<file path="src/rtl/code_sender_if.sv">
// code_sender_if -- handshake and button bus for code_sender.
//   start, abort : send request / cancel (master -> slave)
//   code, sw     : four 2-bit symbols (symbol 0 in [1:0]) and mirror select
//   btnR/L/U/D   : generated button levels (slave -> master)
//   busy, done   : send in progress / one-cycle completion pulse
interface code_sender_if;
  logic       start;
  logic       abort;
  logic [7:0] code;
  logic       sw;
  logic       btnR, btnL, btnU, btnD;
  logic       busy;
  logic       done;

  modport master (output start, abort, code, sw,
                  input  btnR, btnL, btnU, btnD, busy, done);
  modport slave  (input  start, abort, code, sw,
                  output btnR, btnL, btnU, btnD, busy, done);
endinterface

</file>
<file path="src/rtl/code_sender.sv">
// code_sender -- plays a 4-symbol button code as timed presses.
//   Each symbol holds one button high for PRESS_CYCLES, then all buttons
//   are low for GAP_CYCLES; done pulses once after the fourth gap.
// Ports:
//   clk   : clock, rising edge
//   reset : synchronous, active-high
//   bus   : code_sender_if.slave (start, abort, code, sw in;
//           btnR/L/U/D, busy, done out, all registered)
// Option: define CODE_SENDER_MIRROR_EN to honour sw (R<->L, U<->D);
//   without it sw is accepted but ignored.
module code_sender #(
  parameter int unsigned PRESS_CYCLES = 3,
  parameter int unsigned GAP_CYCLES   = 2
) (
  input  logic          clk,
  input  logic          reset,
  code_sender_if.slave  bus
);
  typedef enum logic [1:0] {IDLE, PRESS, GAP, DONE} state_t;

  localparam logic [31:0] P_LAST = 32'(PRESS_CYCLES - 1);
  localparam logic [31:0] G_LAST = 32'(GAP_CYCLES - 1);

  state_t      state;
  logic [31:0] cnt;
  logic [1:0]  idx;
  logic [7:0]  code_q;
  logic [3:0]  btn;      // {D,U,L,R}
  logic        busy_q;
  logic        done_q;
  logic [1:0]  idx_nxt;

`ifdef CODE_SENDER_MIRROR_EN
  logic sw_q;
  wire  mir_start = bus.sw;
  wire  mir_run   = sw_q;
`else
  wire  mir_start = 1'b0;
  wire  mir_run   = 1'b0;
`endif

  assign idx_nxt = idx + 2'd1;

  // Encoding 0=R,1=L,2=U,3=D: flipping bit 0 swaps R<->L and U<->D.
  function automatic logic [3:0] btn_of(input logic [1:0] sym, input logic mir);
    logic [1:0] s;
    s = sym ^ {1'b0, mir};
    return 4'b0001 << s;
  endfunction

  always_ff @(posedge clk) begin
    if (reset) begin
      state  <= IDLE;
      cnt    <= '0;
      idx    <= '0;
      code_q <= '0;
      btn    <= '0;
      busy_q <= 1'b0;
      done_q <= 1'b0;
`ifdef CODE_SENDER_MIRROR_EN
      sw_q   <= 1'b0;
`endif
    end else begin
      case (state)
        IDLE: begin
          done_q <= 1'b0;
          // abort wins over start, so both together stay idle
          if (bus.start && !bus.abort) begin
            code_q <= bus.code;
`ifdef CODE_SENDER_MIRROR_EN
            sw_q   <= bus.sw;
`endif
            idx    <= '0;
            cnt    <= '0;
            btn    <= btn_of(bus.code[1:0], mir_start);
            busy_q <= 1'b1;
            state  <= PRESS;
          end
        end
        PRESS, GAP: begin
          if (bus.abort) begin
            btn    <= '0;
            busy_q <= 1'b0;
            cnt    <= '0;
            idx    <= '0;
            state  <= IDLE;
          end else if (state == PRESS) begin
            if (cnt == P_LAST) begin
              btn   <= '0;
              cnt   <= '0;
              state <= GAP;
            end else begin
              cnt <= cnt + 32'd1;
            end
          end else begin
            if (cnt == G_LAST) begin
              cnt <= '0;
              if (idx == 2'd3) begin
                busy_q <= 1'b0;
                done_q <= 1'b1;
                state  <= DONE;
              end else begin
                idx   <= idx_nxt;
                btn   <= btn_of(code_q[{idx_nxt, 1'b0} +: 2], mir_run);
                state <= PRESS;
              end
            end else begin
              cnt <= cnt + 32'd1;
            end
          end
        end
        DONE: begin
          // start is not looked at here; a held start launches from IDLE
          done_q <= 1'b0;
          state  <= IDLE;
        end
        default: state <= IDLE;
      endcase
    end
  end

  assign bus.btnR = btn[0];
  assign bus.btnL = btn[1];
  assign bus.btnU = btn[2];
  assign bus.btnD = btn[3];
  assign bus.busy = busy_q;
  assign bus.done = done_q;
endmodule

</file>
<file path="src/flat_wrapper.sv">
// flat-port wrapper written by rule: the top's interface ports become plain ports
module code_sender_flat 
#(
  parameter int unsigned PRESS_CYCLES = 3,
  parameter int unsigned GAP_CYCLES   = 2
)
  (clk, reset, bus_start, bus_abort, bus_code, bus_sw, bus_btnR, bus_btnL, bus_btnU, bus_btnD, bus_busy, bus_done);
  code_sender_if bus_i ();
  input  logic clk;
  input  logic reset;
  input wire logic [$bits(bus_i.start)-1:0] bus_start;
  input wire logic [$bits(bus_i.abort)-1:0] bus_abort;
  input wire logic [$bits(bus_i.code)-1:0] bus_code;
  input wire logic [$bits(bus_i.sw)-1:0] bus_sw;
  output wire logic [$bits(bus_i.btnR)-1:0] bus_btnR;
  output wire logic [$bits(bus_i.btnL)-1:0] bus_btnL;
  output wire logic [$bits(bus_i.btnU)-1:0] bus_btnU;
  output wire logic [$bits(bus_i.btnD)-1:0] bus_btnD;
  output wire logic [$bits(bus_i.busy)-1:0] bus_busy;
  output wire logic [$bits(bus_i.done)-1:0] bus_done;
  assign bus_i.start = bus_start;
  assign bus_i.abort = bus_abort;
  assign bus_i.code = bus_code;
  assign bus_i.sw = bus_sw;
  assign bus_btnR = bus_i.btnR;
  assign bus_btnL = bus_i.btnL;
  assign bus_btnU = bus_i.btnU;
  assign bus_btnD = bus_i.btnD;
  assign bus_busy = bus_i.busy;
  assign bus_done = bus_i.done;
  code_sender #(.PRESS_CYCLES(PRESS_CYCLES), .GAP_CYCLES(GAP_CYCLES)) u_core (.clk(clk), .reset(reset), .bus(bus_i));
endmodule
</file>
<file path="config.mk">
export PLATFORM = ihp-sg13g2
export DESIGN_NAME = code_sender_flat
export DESIGN_NICKNAME = d
export VERILOG_FILES = /design/src/rtl/code_sender_if.sv /design/src/rtl/code_sender.sv /design/src/flat_wrapper.sv
export SDC_FILE = /design/constraint.sdc
export NUM_CORES = 1
export LEC_CHECK = 0
export ABC_CLOCK_PERIOD_IN_PS = 1400
export BUFFER_PORTS_ARGS = -buffer_cell sg13g2_buf_2
export CAP_MARGIN = 20
export CORE_MARGIN = 22
export CORE_UTILIZATION = 55
export CTS_CLUSTER_DIAMETER = 120
export CTS_CLUSTER_SIZE = 8
export DETAILED_ROUTE_END_ITERATION = 10
export PLACE_DENSITY = 0.78
export SLEW_MARGIN = 20
export SYNTH_ARGS = -nofsm -noshare
export SYNTH_HDL_FRONTEND = slang
export SYNTH_SLANG_ARGS = --single-unit
export TNS_END_PERCENT = 50
</file>
<file path="constraint.sdc">
create_clock -name clk -period 1.4 [get_ports clk]
set_input_delay 0.14 -clock clk [delete_from_list [all_inputs] [get_ports clk]]
set_output_delay 0.14 -clock clk [all_outputs]
set_load 0.01 [all_outputs]
</file>
Word level (Yosys, flattened, before mapping)
Cells that the tools add are included.
{ "word_totals": {"reg_bits": 50, "in_bits": 13, "output_inout_bits": 6} }
{ "classes": {"add_sub_neg": 2, "n_eq_ne": 18, "n_shift": 3, "muxes": 37, "reduce_logical": 13} }
{ "ops": {"columns": ["operator", "n"], "rows": [
  ["$mux W32", 5],
  ["$pmux W32 S2", 1],
  ["$add A32 B1 Y32 const B", 1],
  ["$eq A32 B1 Y1 const B", 1],
  ["$eq A32 B2 Y1 const B", 1],
  ["$mux W4", 6],
  ["$mux W2", 11],
  ["$reduce_and A5 Y1", 3],
  ["$mux W1", 9],
  ["$pmux W4 S2", 1],
  ["$shiftx A8 B4 Y2", 1],
  ["$shl A1 B2 Y4 const A", 2],
  ["$eq A2 B2 Y1 const B", 3],
  ["$ne A2 B1 Y1 const B", 3],
  ["$ne A3 B2 Y1 const B", 2],
  ["$ne A3 B3 Y1 const B", 2],
  ["$pmux W2 S3", 1],
  ["$ne A2 B2 Y1 const B", 2],
  ["$ne A4 B2 Y1 const B", 1],
  ["$ne A4 B3 Y1 const B", 1],
  ["$ne A4 B4 Y1 const B", 1],
  ["$pmux W1 S2", 2],
  ["$pmux W2 S2", 1],
  ["$reduce_and A2 Y1", 2],
  ["other kinds (9)", 10]
]} }

Longest topological paths before layout
Gate-level depths: netlist (run 1).
{ "logic_depth": {"ltp_word": 8, "mapped_depth": 7} }

Worst setup path before layout (run 1)
No wires, ideal clock.
{ "synth_timing": {"path_kind": "flip-flop to flip-flop", "startpoint": "register u_core.cnt[21]", "endpoint": "register u_core.btn[1]", "setup_ns": 0.122, "arrival_ns": 1.197, "required_time_ns": 1.278, "path_slack_ns": 0.081, "path_stages_with_launch": 6, "path_buffers": 0, "period_less_slack_ns": 1.319, "cell_sequence": "dfrbpq_1 -> nor4_2 -> nand4_1 -> or3_1 -> a221oi_1 -> mux2_1"} }
{ "synth_via": {"elab_chain_len": 3, "word_cells_on_any_way": 5, "cone_classes": "eq/ne: 4; reduce/logical: 1"} }
{ "synth_rtl": {"columns": ["item", "line", "rtl"], "rows": [
  ["start: declaration", "code_sender.sv:25", "logic [31:0] cnt;"],
  ["start signal: assignment", "code_sender.sv:93", "cnt <= cnt + 32'd1;"],
  ["start signal: assignment", "code_sender.sv:108", "cnt <= cnt + 32'd1;"],
  ["$eq A32 B2 Y1 / $eq A32 B1 Y1 (equally long branches)", "code_sender.sv:88, code_sender.sv:96", null],
  ["$ne A4 B4 Y1 (no source line) / $ne A4 B2 Y1 (equally long branches)", null, null],
  ["$reduce_and A5 Y1 (no source line) (*)", null, null],
  ["end signal: assignment", "code_sender.sv:75", "btn <= btn_of(bus.code[1:0], mir_start);"],
  ["end signal: assignment", "code_sender.sv:104", "btn <= btn_of(code_q[{idx_nxt, 1'b0} +: 2], mir_run);"],
  ["end: declaration", "code_sender.sv:28", "logic [3:0] btn;"]
]} }
Every way passes the cells marked *; elsewhere a longest branch is shown, timed or not.
A chain may end at the register's enable or synchronous reset.

Final worst setup path (run 1)
{ "layout_timing": {"startpoint": "register u_core.cnt[4]", "endpoint": "register u_core.cnt[29]"} }
{ "layout_via": {"elab_chain_len": 5, "word_cells_on_any_way": 8, "cone_classes": "add/sub: 1; eq/ne: 2; mux: 5"} }
{ "layout_rtl": {"columns": ["item", "line", "rtl"], "rows": [
  ["$add A32 B1 Y32 (tied with other cells)", "code_sender.sv:93, code_sender.sv:108", null],
  ["$mux W32 (on tied branches)", "code_sender.sv:96, code_sender.sv:88", null],
  ["$mux W32 (*)", "code_sender.sv:87", "end else if (state == PRESS) begin"],
  ["$mux W32 (*)", "code_sender.sv:81", "if (bus.abort) begin"],
  ["$pmux W32 S2 (*)", "code_sender.sv:64", "case (state)"]
]} }
Marked as above.

==> metrics.md, run 1 <==
| Metric | Value |
|---|---|
| Outcome | completed |
| Commonest non-fill, non-tap cell in the layout | tiehi |
| Ratio of cells with drive above 1 in the final layout | 12.50% |
| Max-slew violations | 0 |
| Final min period | 1.349 ns |
| Hold-fix buffers, CTS | 0 |
| Cell area after synthesis | 5389 um2 |
| Pwr/cell area | 423.3 nW/um2 |
| Initial core utilization | 55.45% |
| Logic pwr share | 6.5% |
| HP Start | reset |
| Total power | 2.707 mW |
| Vias in the first global route | 2,651 |
| CP Launch Type | flip-flop |
| CTS Sinks | 50 |
| Area contributors post-synth | dfrbpq_1 (45%), a21oi_1 (5.6%), mux2_1 (4.4%) |
| Layout Skew | 0.007345 ns |
| Core area | 9718 um2 |
| RSZ-0062 raised after global routing | true |
| Achievable frequency | 0.7411 GHz |
| # Taps | 0 |
| CP Class | reg -> reg |
| LEAKAGE | 236.3 nW |
| Final Hold Fails | 0 |
| Mean Syn Cell Area | 15.90 um2 |
| Max-fanout violation count | 0 |
| Antenna Nets Post-Route | 0 |
| Die Y | 143.0 um |
| Grt ovf | 0 |
| Total CTS buffers | 9 |
| Sw Ratio | 16.08% |
| Max-slew headroom | 87.96% |
| Final non-filler cell area | 6396 um2 |
| Tcrit/Tclk final | 96.39% |
| Router iterations before antenna repair | 4 |
| Max cap viols | 0 |
| Finished Layout Cells | 456 |
| Routed length on Metal4 | 356 um |
| CP Launch Point | u_core.cnt[4] |
| Routed length per instance | 20.56 um |
| Final setup violation count | 0 |
| Req. time, crit path | 1.51 ns |
| Reg-to-Reg Start | u_core.cnt[4] |
| Power share of the clock group | 21.0% |
| Reg power frac | 72.5% |
| Clk pin slew, worst setup/hold paths | 0.05 ns |
| CTS tree | built |
| First-pass GRT wire length | 15,570 um |
| Synth cell types | 32 |
| Worst vdd ir | 5.554 mV |
| HPWL after detailed placement | 7048 um |
| Worst setup EP type | flip-flop |
| PortBufs | 17 |
| Sequential share of the synthesized area | 45.46% |
| Placed instance area | 6129 um2 |
| Antenna cell count | 0 |
| Setup TNS | 0 ns |
| Clk Latency, worst-skew pair | 0.23 ns |
| Yosys top cell by area | dfrbpq_1 |
| Total GRT Usage | 6.715% |
| Metal3 Routed Length | 3826 um |
| Routability Congestion | 0.4781 |
| Total Nets Final | 465 |
| Pin count of the biggest net entering global routing | 9 |
| Synthesis Warnings | 1 |
| CP arrival | 1.46 ns |
| Area grow syn2layout | 18.69% |
| Worst hold path class | in -> reg |
| Initial DRC Count | 146 |
| Aggregate routed wire length | 9377 um |
| CP max FO | 8 |
| Worst Tran Pin Value | 0.3019 ns |
| Htree depth | 3 |
| I/O pin count | 19 |
| Maximum clock path buffer count | 2 |
| Post-synth top area share | 45.46% |
| Most frequent cells in the layout | tiehi (50), dfrbpq_1 (47), buf_1 (44) |
| DR DRC count | 0 |
| Vias per inst | 5.803 |
| Metal2 WL | 5194 um |
| Post-Synthesis Cells | 339 |
| P_sw | 0.4352 mW |
| Rows | 26 |
| Dpl cells | 435 |
| Vias post-DR | 2,646 |
| Initial antenna violation count | 0 |
| Root Buffer | buf_4 |
| Die W | 143.0 um |
| Die area | 20,440 um2 |
| Register bit total from synthesis | 50 |
| Internal power | 2.272 mW |
| Final core utilization | 65.81% |
[metal layers]
metal / track usage [%] / vias up / part of all wire (%)
Metal3: 9.687 / 65 / 41
Metal4: 0.1646 / 0 / 3.8
Metal1: - / 1415 / -
Metal5: 0 / - / 0
Metal2: 18.13 / 1166 / 55
[worst max-delay path: stages (launching register included)]
cell and delay (ns):
dfrbpq_2 0.20, nand4_1 0.19, nor4_2 0.25, nand3_1 0.17, buf_8 0.12, nor4_2 0.11, mux2_1 0.19
[synthesized netlist by cell type, drive strengths merged]
master and count:
a21oi 34, o21ai 25, nand2 25, nor3 8, buf 19, a221oi 4
nand3b 4, tiehi 1, xnor2 4, dfrbpq 50, and3 3, nor2b 9
mux2 13, and2 16, nand3 15, mux4 2, or3 6, or2 3
a22oi 4, xor2 6, and4 2, nor2 33, nor4 14, inv 13
nand4 13, nand2b 8, a21o 5
[metrics by stage]
step,hold slack (ns),setup slack [ns]
4_1_cts,0.05061,0.008804
6_report,0.06672,0.05060
2_1_floorplan,0.2458,0.08081
3_5_place_dp,0.2793,0.001869
5_1_grt,0.03881,-0.04459
3_3_place_gp,0.2745,0.05365
[final timing paths]
kind,to,slack (ns),depth (start not counted)
worst max-delay path,u_core.cnt[29],0.05,6
worst min-delay path,u_core.cnt[12],0.07,2
worst max register to register,u_core.cnt[29],0.05,6
worst min register to register,u_core.bus.done,0.29,2
[power groups by stage]
| stage | Clock [mW] | Combinational, mW | Sequential (mW) |
|---|---|---|---|
| after floorplan | 0 | 0.113 | 1.99 |
| after global placement | 0 | 0.167 | 1.99 |
| after detailed placement | 0 | 0.170 | 1.99 |
| after CTS | 0.596 | 0.172 | 1.96 |
| after global routing | 0.644 | 0.197 | 1.96 |
| final | 0.567 | 0.176 | 1.96 |
[final cells by class]
type                    instances  area (um2)
clock buffers                   9       130.6
flip-flops and latches         50        2455
repair buffers                 72       602.4
tie cells                      50       362.9
fillers                       487        3322
inverters                      13       70.76
multi-input cells             256        2742
clock inverters                 6       32.66
[cell families (layout without fill, tap and decap cells)]
family          after synthesis  in the layout  share of synthesized area (%)
compound gates               72             72                          13.10
mux                          15             15                          5.791
buf+inv                      32            100                          4.108
flops                        50             50                          45.46
simple gates                159            159                          28.72
other cells                   1             50                         0.1347
xor+xnor                     10             10                          2.694
[registers in the layout, indices dropped and copies added (netlist names)]
signal and cells:
u_core.state 2, u_core.btn 4, u_core.bus.done 1, u_core.idx 2, u_core.bus.busy 1, u_core.code_q 8, u_core.cnt 32
[timing repair]
action | CTS | global route
gates resized for setup | 1 | 14
cloned | 0 | 0
pin swaps | 0 | 7
setup buffers | 0 | 6
setup endpoints to repair | 1 | 21
Note: power is estimated with default switching activity, not from simulation.
==> run 2: changes to the inputs <==
==> constraint.sdc (replaced) <==
create_clock -name clk -period 1.4 [get_ports clk]
set_input_delay 0.28 -clock clk [delete_from_list [all_inputs] [get_ports clk]]
set_output_delay 0.28 -clock clk [all_outputs]
set_load 0.01 [all_outputs]
==> run 2 against run 1 <==
Compared with the run above:
- clock power about the same
- utilization about the same
- sequential power about the same
- largest cell class unchanged
- hold slack improved by 0.15 ns
- highest routed layer unchanged
==> metrics.md, run 2 (synthesis gave the netlist of run 1 again) <==
| Metric | Value |
|---|---|
| Worst hold path class | in -> reg |
| CTS Sinks | 50 |
| Clk Latency, worst-skew pair | 0.23 ns |
| I/O pin count | 19 |
| CP arrival | 1.45 ns |
| Area grow syn2layout | 18.62% |
| Total CTS buffers | 9 |
| CP Launch Type | flip-flop |
| Die W | 143.0 um |
| Vias per inst | 5.815 |
| CTS tree | built |
| Setup WS pre-CTS | 0.01634 ns |
| Max cap viols | 0 |
| RSZ-0062 raised after global routing | true |
| Commonest non-fill, non-tap cell in the layout | tiehi |
| Antenna Nets Post-Route | 0 |
| RR Endpoint | u_core.btn[1] |
| Worst setup margin | 0.06824 ns |
| Most frequent cells in the layout | tiehi (50), buf_1 (44), dfrbpq_1 (40) |
| Maximum clock path buffer count | 2 |
| Final min period | 1.332 ns |
| # Taps | 0 |
| HPWL after detailed placement | 7007 um |
| Top Registers | u_core.cnt: 32 flops, u_core.code_q: 8 flops, u_core.btn: 4 flops |
| Routed length per instance | 19.89 um |
| Initial core utilization | 55.45% |
| Root Buffer | buf_4 |
| First-pass GRT wire length | 14,900 um |
| Outcome | completed |
| Aggregate routed wire length | 9048 um |
| Register-to-register setup slack | 0.07 ns |
| Metal3 Routed Length | 3782 um |
| PortBufs | 17 |
| DR DRC count | 0 |
| Die Y | 143.0 um |
| Router iterations before antenna repair | 4 |
| Initial antenna violation count | 0 |
| Req. time, crit path | 1.52 ns |
| Final non-filler cell area | 6392 um2 |
| Worst reg2reg path depth | 6 |
| LEAKAGE | 233.5 nW |
| Fillers | 505 |
| Grt ovf | 0 |
| Routability Congestion | 0.4782 |
| Worst setup EP type | flip-flop |
| Biggest register | u_core.cnt |
| Total GRT Usage | 6.406% |
| HP Start | bus_code[7] |
| CP max FO | 4 |
| Total Nets Final | 464 |
| Metal2 WL | 5016 um |
| Htree depth | 3 |
| Max-fanout violation count | 0 |
| Pwr/cell area | 424.3 nW/um2 |
| Vias post-DR | 2,646 |
| Max-slew violations | 0 |
| Worst Hold Endpoint | u_core.code_q[7] |
| Max-slew headroom | 89.73% |
| Initial DRC Count | 154 |
| Ratio of cells with drive above 1 in the final layout | 12.97% |
| Layout Skew | 0.004530 ns |
| Die area | 20,440 um2 |
| CP Class | reg -> reg |
| Core area | 9718 um2 |
| Number of flip-flops in the largest register | 32 |
| Antenna cell count | 0 |
| Hold-fix buffers, CTS | 0 |
| Final Hold Fails | 0 |
| Reg-to-Reg Start | u_core.cnt[22] |
| Worst vdd ir | 7.648 mV |
| Hold depth | 3 |
| Achievable frequency | 0.7509 GHz |
| Clk pin slew, worst setup/hold paths | 0.05 ns |
| Vias in the first global route | 2,622 |
| Routed length on Metal4 | 250 um |
| Tcrit/Tclk final | 95.13% |
| Pin count of the biggest net entering global routing | 9 |
| Final setup violation count | 0 |
| Placed instance area | 6151 um2 |
| Worst Tran Pin Value | 0.2575 ns |
| Total power | 2.712 mW |
| Rows | 26 |
[run 2: how the worst max path moves through the flow]
stage                               from             end  slack [ns]  cells past startpoint
after detailed placement   u_core.cnt[3]  u_core.cnt[16]        0.02                      7
after global placement    u_core.cnt[23]   u_core.btn[1]        0.06                      6
after global routing      u_core.cnt[22]   u_core.btn[3]       -0.04                      6
after CTS                 u_core.cnt[23]   u_core.btn[1]        0.02                      6
after floorplan           u_core.cnt[21]   u_core.btn[1]        0.08                      5
final                     u_core.cnt[22]   u_core.btn[1]        0.07                      6
[run 2: what timing repair did]
action,4_1_cts,5_1_grt
setup buffers,0,6
endpoints found under the setup margin,1,19
resized for setup,1,13
pin swaps,0,10
[run 2: final cells by class]
cell class              count  area, um2  share of cell area (%)
inverters                  13      70.76                   1.107
tie cells                  50      362.9                   5.677
flip-flops and latches     50       2468                   38.60
multi-input cells         256       2714                   42.46
clock buffers               9      130.6                   2.044
repair buffers             71      613.3                   9.594
clock inverters             6      32.66                  0.5109
[run 2: where the power goes]
| group | internal, mW | switching (mW) | total, mW |
|---|---|---|---|
| combinational | 0.0723 | 0.108 | 0.180 |
| clock | 0.250 | 0.319 | 0.570 |
| sequential | 1.95 | 0.00888 | 1.96 |
| total | 2.28 | 0.436 | 2.71 |
[run 2: worst max-delay path: stages (launching register included)]
cell and delay (ns):
dfrbpq_2 0.20, nor4_2 0.18, nand4_1 0.18, or3_1 0.19, a221oi_1 0.15, buf_2 0.14, mux2_1 0.17
[run 2: per-layer routing]
layer	part of all wire, %	up-vias	GRT usage [%]
Metal5	0	-	0
Metal4	2.8	0	0
Metal3	42	61	9.775
Metal2	55	1164	16.74
Metal1	-	1421	-
[run 2: metrics by stage]
step	hold WS [ns]	setup TNS [ns]	cells	utilization (%)
CTS	0.1952	0	449	64.99
global route	0.1874	-0.1397	455	65.78
floorplan	0.2769	0	388	-
finish	0.2126	0	455	65.78
global placement	0.2754	0	434	63.29
detailed placement	0.2784	0	434	63.29
==> run 3: changes to the inputs <==
--- a/config.mk
+++ b/config.mk
@@ -6,7 +6,7 @@
 export NUM_CORES = 1
 export LEC_CHECK = 0
 export ABC_CLOCK_PERIOD_IN_PS = 1400
-export BUFFER_PORTS_ARGS = -buffer_cell sg13g2_buf_2
+export BUFFER_PORTS_ARGS = -buffer_cell sg13g2_buf_4
 export CAP_MARGIN = 20
 export CORE_MARGIN = 22
 export CORE_UTILIZATION = 55
==> run 3 against run 2 <==
Compared with the run above:
- wire length rose by 0.70%
- critical path type unchanged
- setup slack improved by 0.020 ns
- final cell count fell by 1.3%
- clock skew barely moved
- register-to-register slack improved by 0.02 ns
==> metrics.md, run 3 (synthesis gave the netlist of run 1 again) <==
| Metric | Value |
|---|---|
| CP arrival | 1.43 ns |
| Worst hold path class | in -> reg |
| Clk pin slew, worst setup/hold paths | 0.05 ns |
| CP Class | reg -> reg |
| Worst setup margin | 0.08803 ns |
| Vias in the first global route | 2,591 |
| Outcome | completed |
| Die area | 20,440 um2 |
| Rows | 26 |
| Total GRT Usage | 6.330% |
| Grt ovf | 0 |
| Die W | 143.0 um |
| Max-slew violations | 0 |
| Total CTS buffers | 9 |
| Worst vdd ir | 3.842 mV |
| CP max FO | 4 |
| Max cap viols | 0 |
| Worst path bufs/invs | 1 |
| DR DRC count | 0 |
| Achievable frequency | 0.7622 GHz |
| Initial DRC Count | 141 |
| CP delay by family, top | simple AND/OR/NAND/NOR gates |
| Routed length per instance | 20.29 um |
| Root Buffer | buf_4 |
| Final setup violation count | 0 |
| Final min period | 1.312 ns |
| CP peak stage delay | 0.21 ns |
| Crit-path cells | nor4_2 -> nand4_1 -> or3_1 -> a221oi_1 -> buf_2 -> mux2_1 |
| Tcrit/Tclk final | 93.71% |
| Core area | 9718 um2 |
| Req. time, crit path | 1.52 ns |
| Total Nets Final | 458 |
| Routability Congestion | 0.4783 |
| Fillers | 499 |
| First-pass GRT wire length | 14,790 um |
| Ratio of cells with drive above 1 in the final layout | 13.14% |
| Final Hold Fails | 0 |
| Htree depth | 3 |
| Die Y | 143.0 um |
| Initial core utilization | 55.45% |
| Commonest non-fill, non-tap cell in the layout | tiehi |
| PortBufs | 17 |
| I/O pin count | 19 |
| Worst setup EP type | flip-flop |
| LEAKAGE | 232.0 nW |
| Worst Tran Pin Value | 0.2551 ns |
| Layout Skew | 0.004069 ns |
| Aggregate routed wire length | 9111 um |
| Initial antenna violation count | 0 |
| Critical path's slowest cell | dfrbpq_1 |
| Top Registers | u_core.cnt: 32 flops, u_core.code_q: 8 flops, u_core.btn: 4 flops |
| Clk Latency, worst-skew pair | 0.23 ns |
| Biggest register | u_core.cnt |
| Number of flip-flops in the largest register | 32 |
| Pwr/cell area | 422.5 nW/um2 |
| Antenna Nets Post-Route | 0 |
| Max-fanout violation count | 0 |
| Most frequent cells in the layout | tiehi (50), buf_1 (39), dfrbpq_1 (39) |
| Vias post-DR | 2,545 |
| Max-slew headroom | 89.83% |
| # Taps | 0 |
| Maximum clock path buffer count | 2 |
| HPWL after detailed placement | 7011 um |
| CP Launch Type | flip-flop |
| Placed instance area | 6203 um2 |
| Final core utilization | 66.19% |
| Register-to-register setup slack | 0.09 ns |
| Pin count of the biggest net entering global routing | 9 |
| CTS Sinks | 50 |
| Router iterations before antenna repair | 4 |
| Setup WS pre-CTS | 0.03841 ns |
| Antenna cell count | 0 |
| Final non-filler cell area | 6432 um2 |
| CTS tree | built |
| Vias per inst | 5.668 |
| Area grow syn2layout | 19.36% |
==> run 3: power breakdown <==
part | switching, mW | internal [mW] | total, mW
Clock | 0.318 | 0.250 | 0.568
Combinational | 0.107 | 0.0794 | 0.186
Sequential | 0.00965 | 1.95 | 1.96
Total | 0.434 | 2.28 | 2.72
==> run 3: timing repair <==
action,in CTS,in global routing
resized for setup,0,15
setup endpoints to repair,0,22
endpoints found under the hold margin,0,0
hold buffers,0,0
setup buffers,0,4
==> run 3: layout make-up <==
type	instances	area, um2	area share [%]
sequential	50	2469	38.39
clock buffer	9	130.6	2.031
timing repair buffer	65	651.4	10.13
tie	50	362.9	5.642
multi-input combinational	256	2714	42.20
inverter	13	70.76	1.100
clock inverter	6	32.66	0.5078
==> run 3: worst paths after layout <==
kind         cells past startpoint            start               to
max                              6   u_core.cnt[25]    u_core.btn[0]
min                              2            reset   u_core.cnt[12]
max reg2reg                      6   u_core.cnt[25]    u_core.btn[0]
min reg2reg                      2  u_core.bus.done  u_core.bus.done
==> run 3: per-stage QoR <==
stage / TNS [ns] / instances / hold WS (ns) / power (mW)
after floorplan: 0 / 388 / 0.2769 / 2.100
after global placement: 0 / 430 / 0.2811 / 2.168
after detailed placement: 0 / 430 / 0.2838 / 2.172
after CTS: 0 / 445 / 0.1858 / 2.729
after global routing: -0.01379 / 449 / 0.1734 / 2.803
final: 0 / 449 / 0.1938 / 2.717
==> run 3: per-layer routing <==
metal	wire length, um	global-route usage [%]	share of wire [%]	up-vias
Metal5	0	0	0	-
Metal4	128	0	1.4	0
Metal3	3770	9.739	41	29
Metal2	5212	16.44	57	1109
Metal1	-	-	-	1407
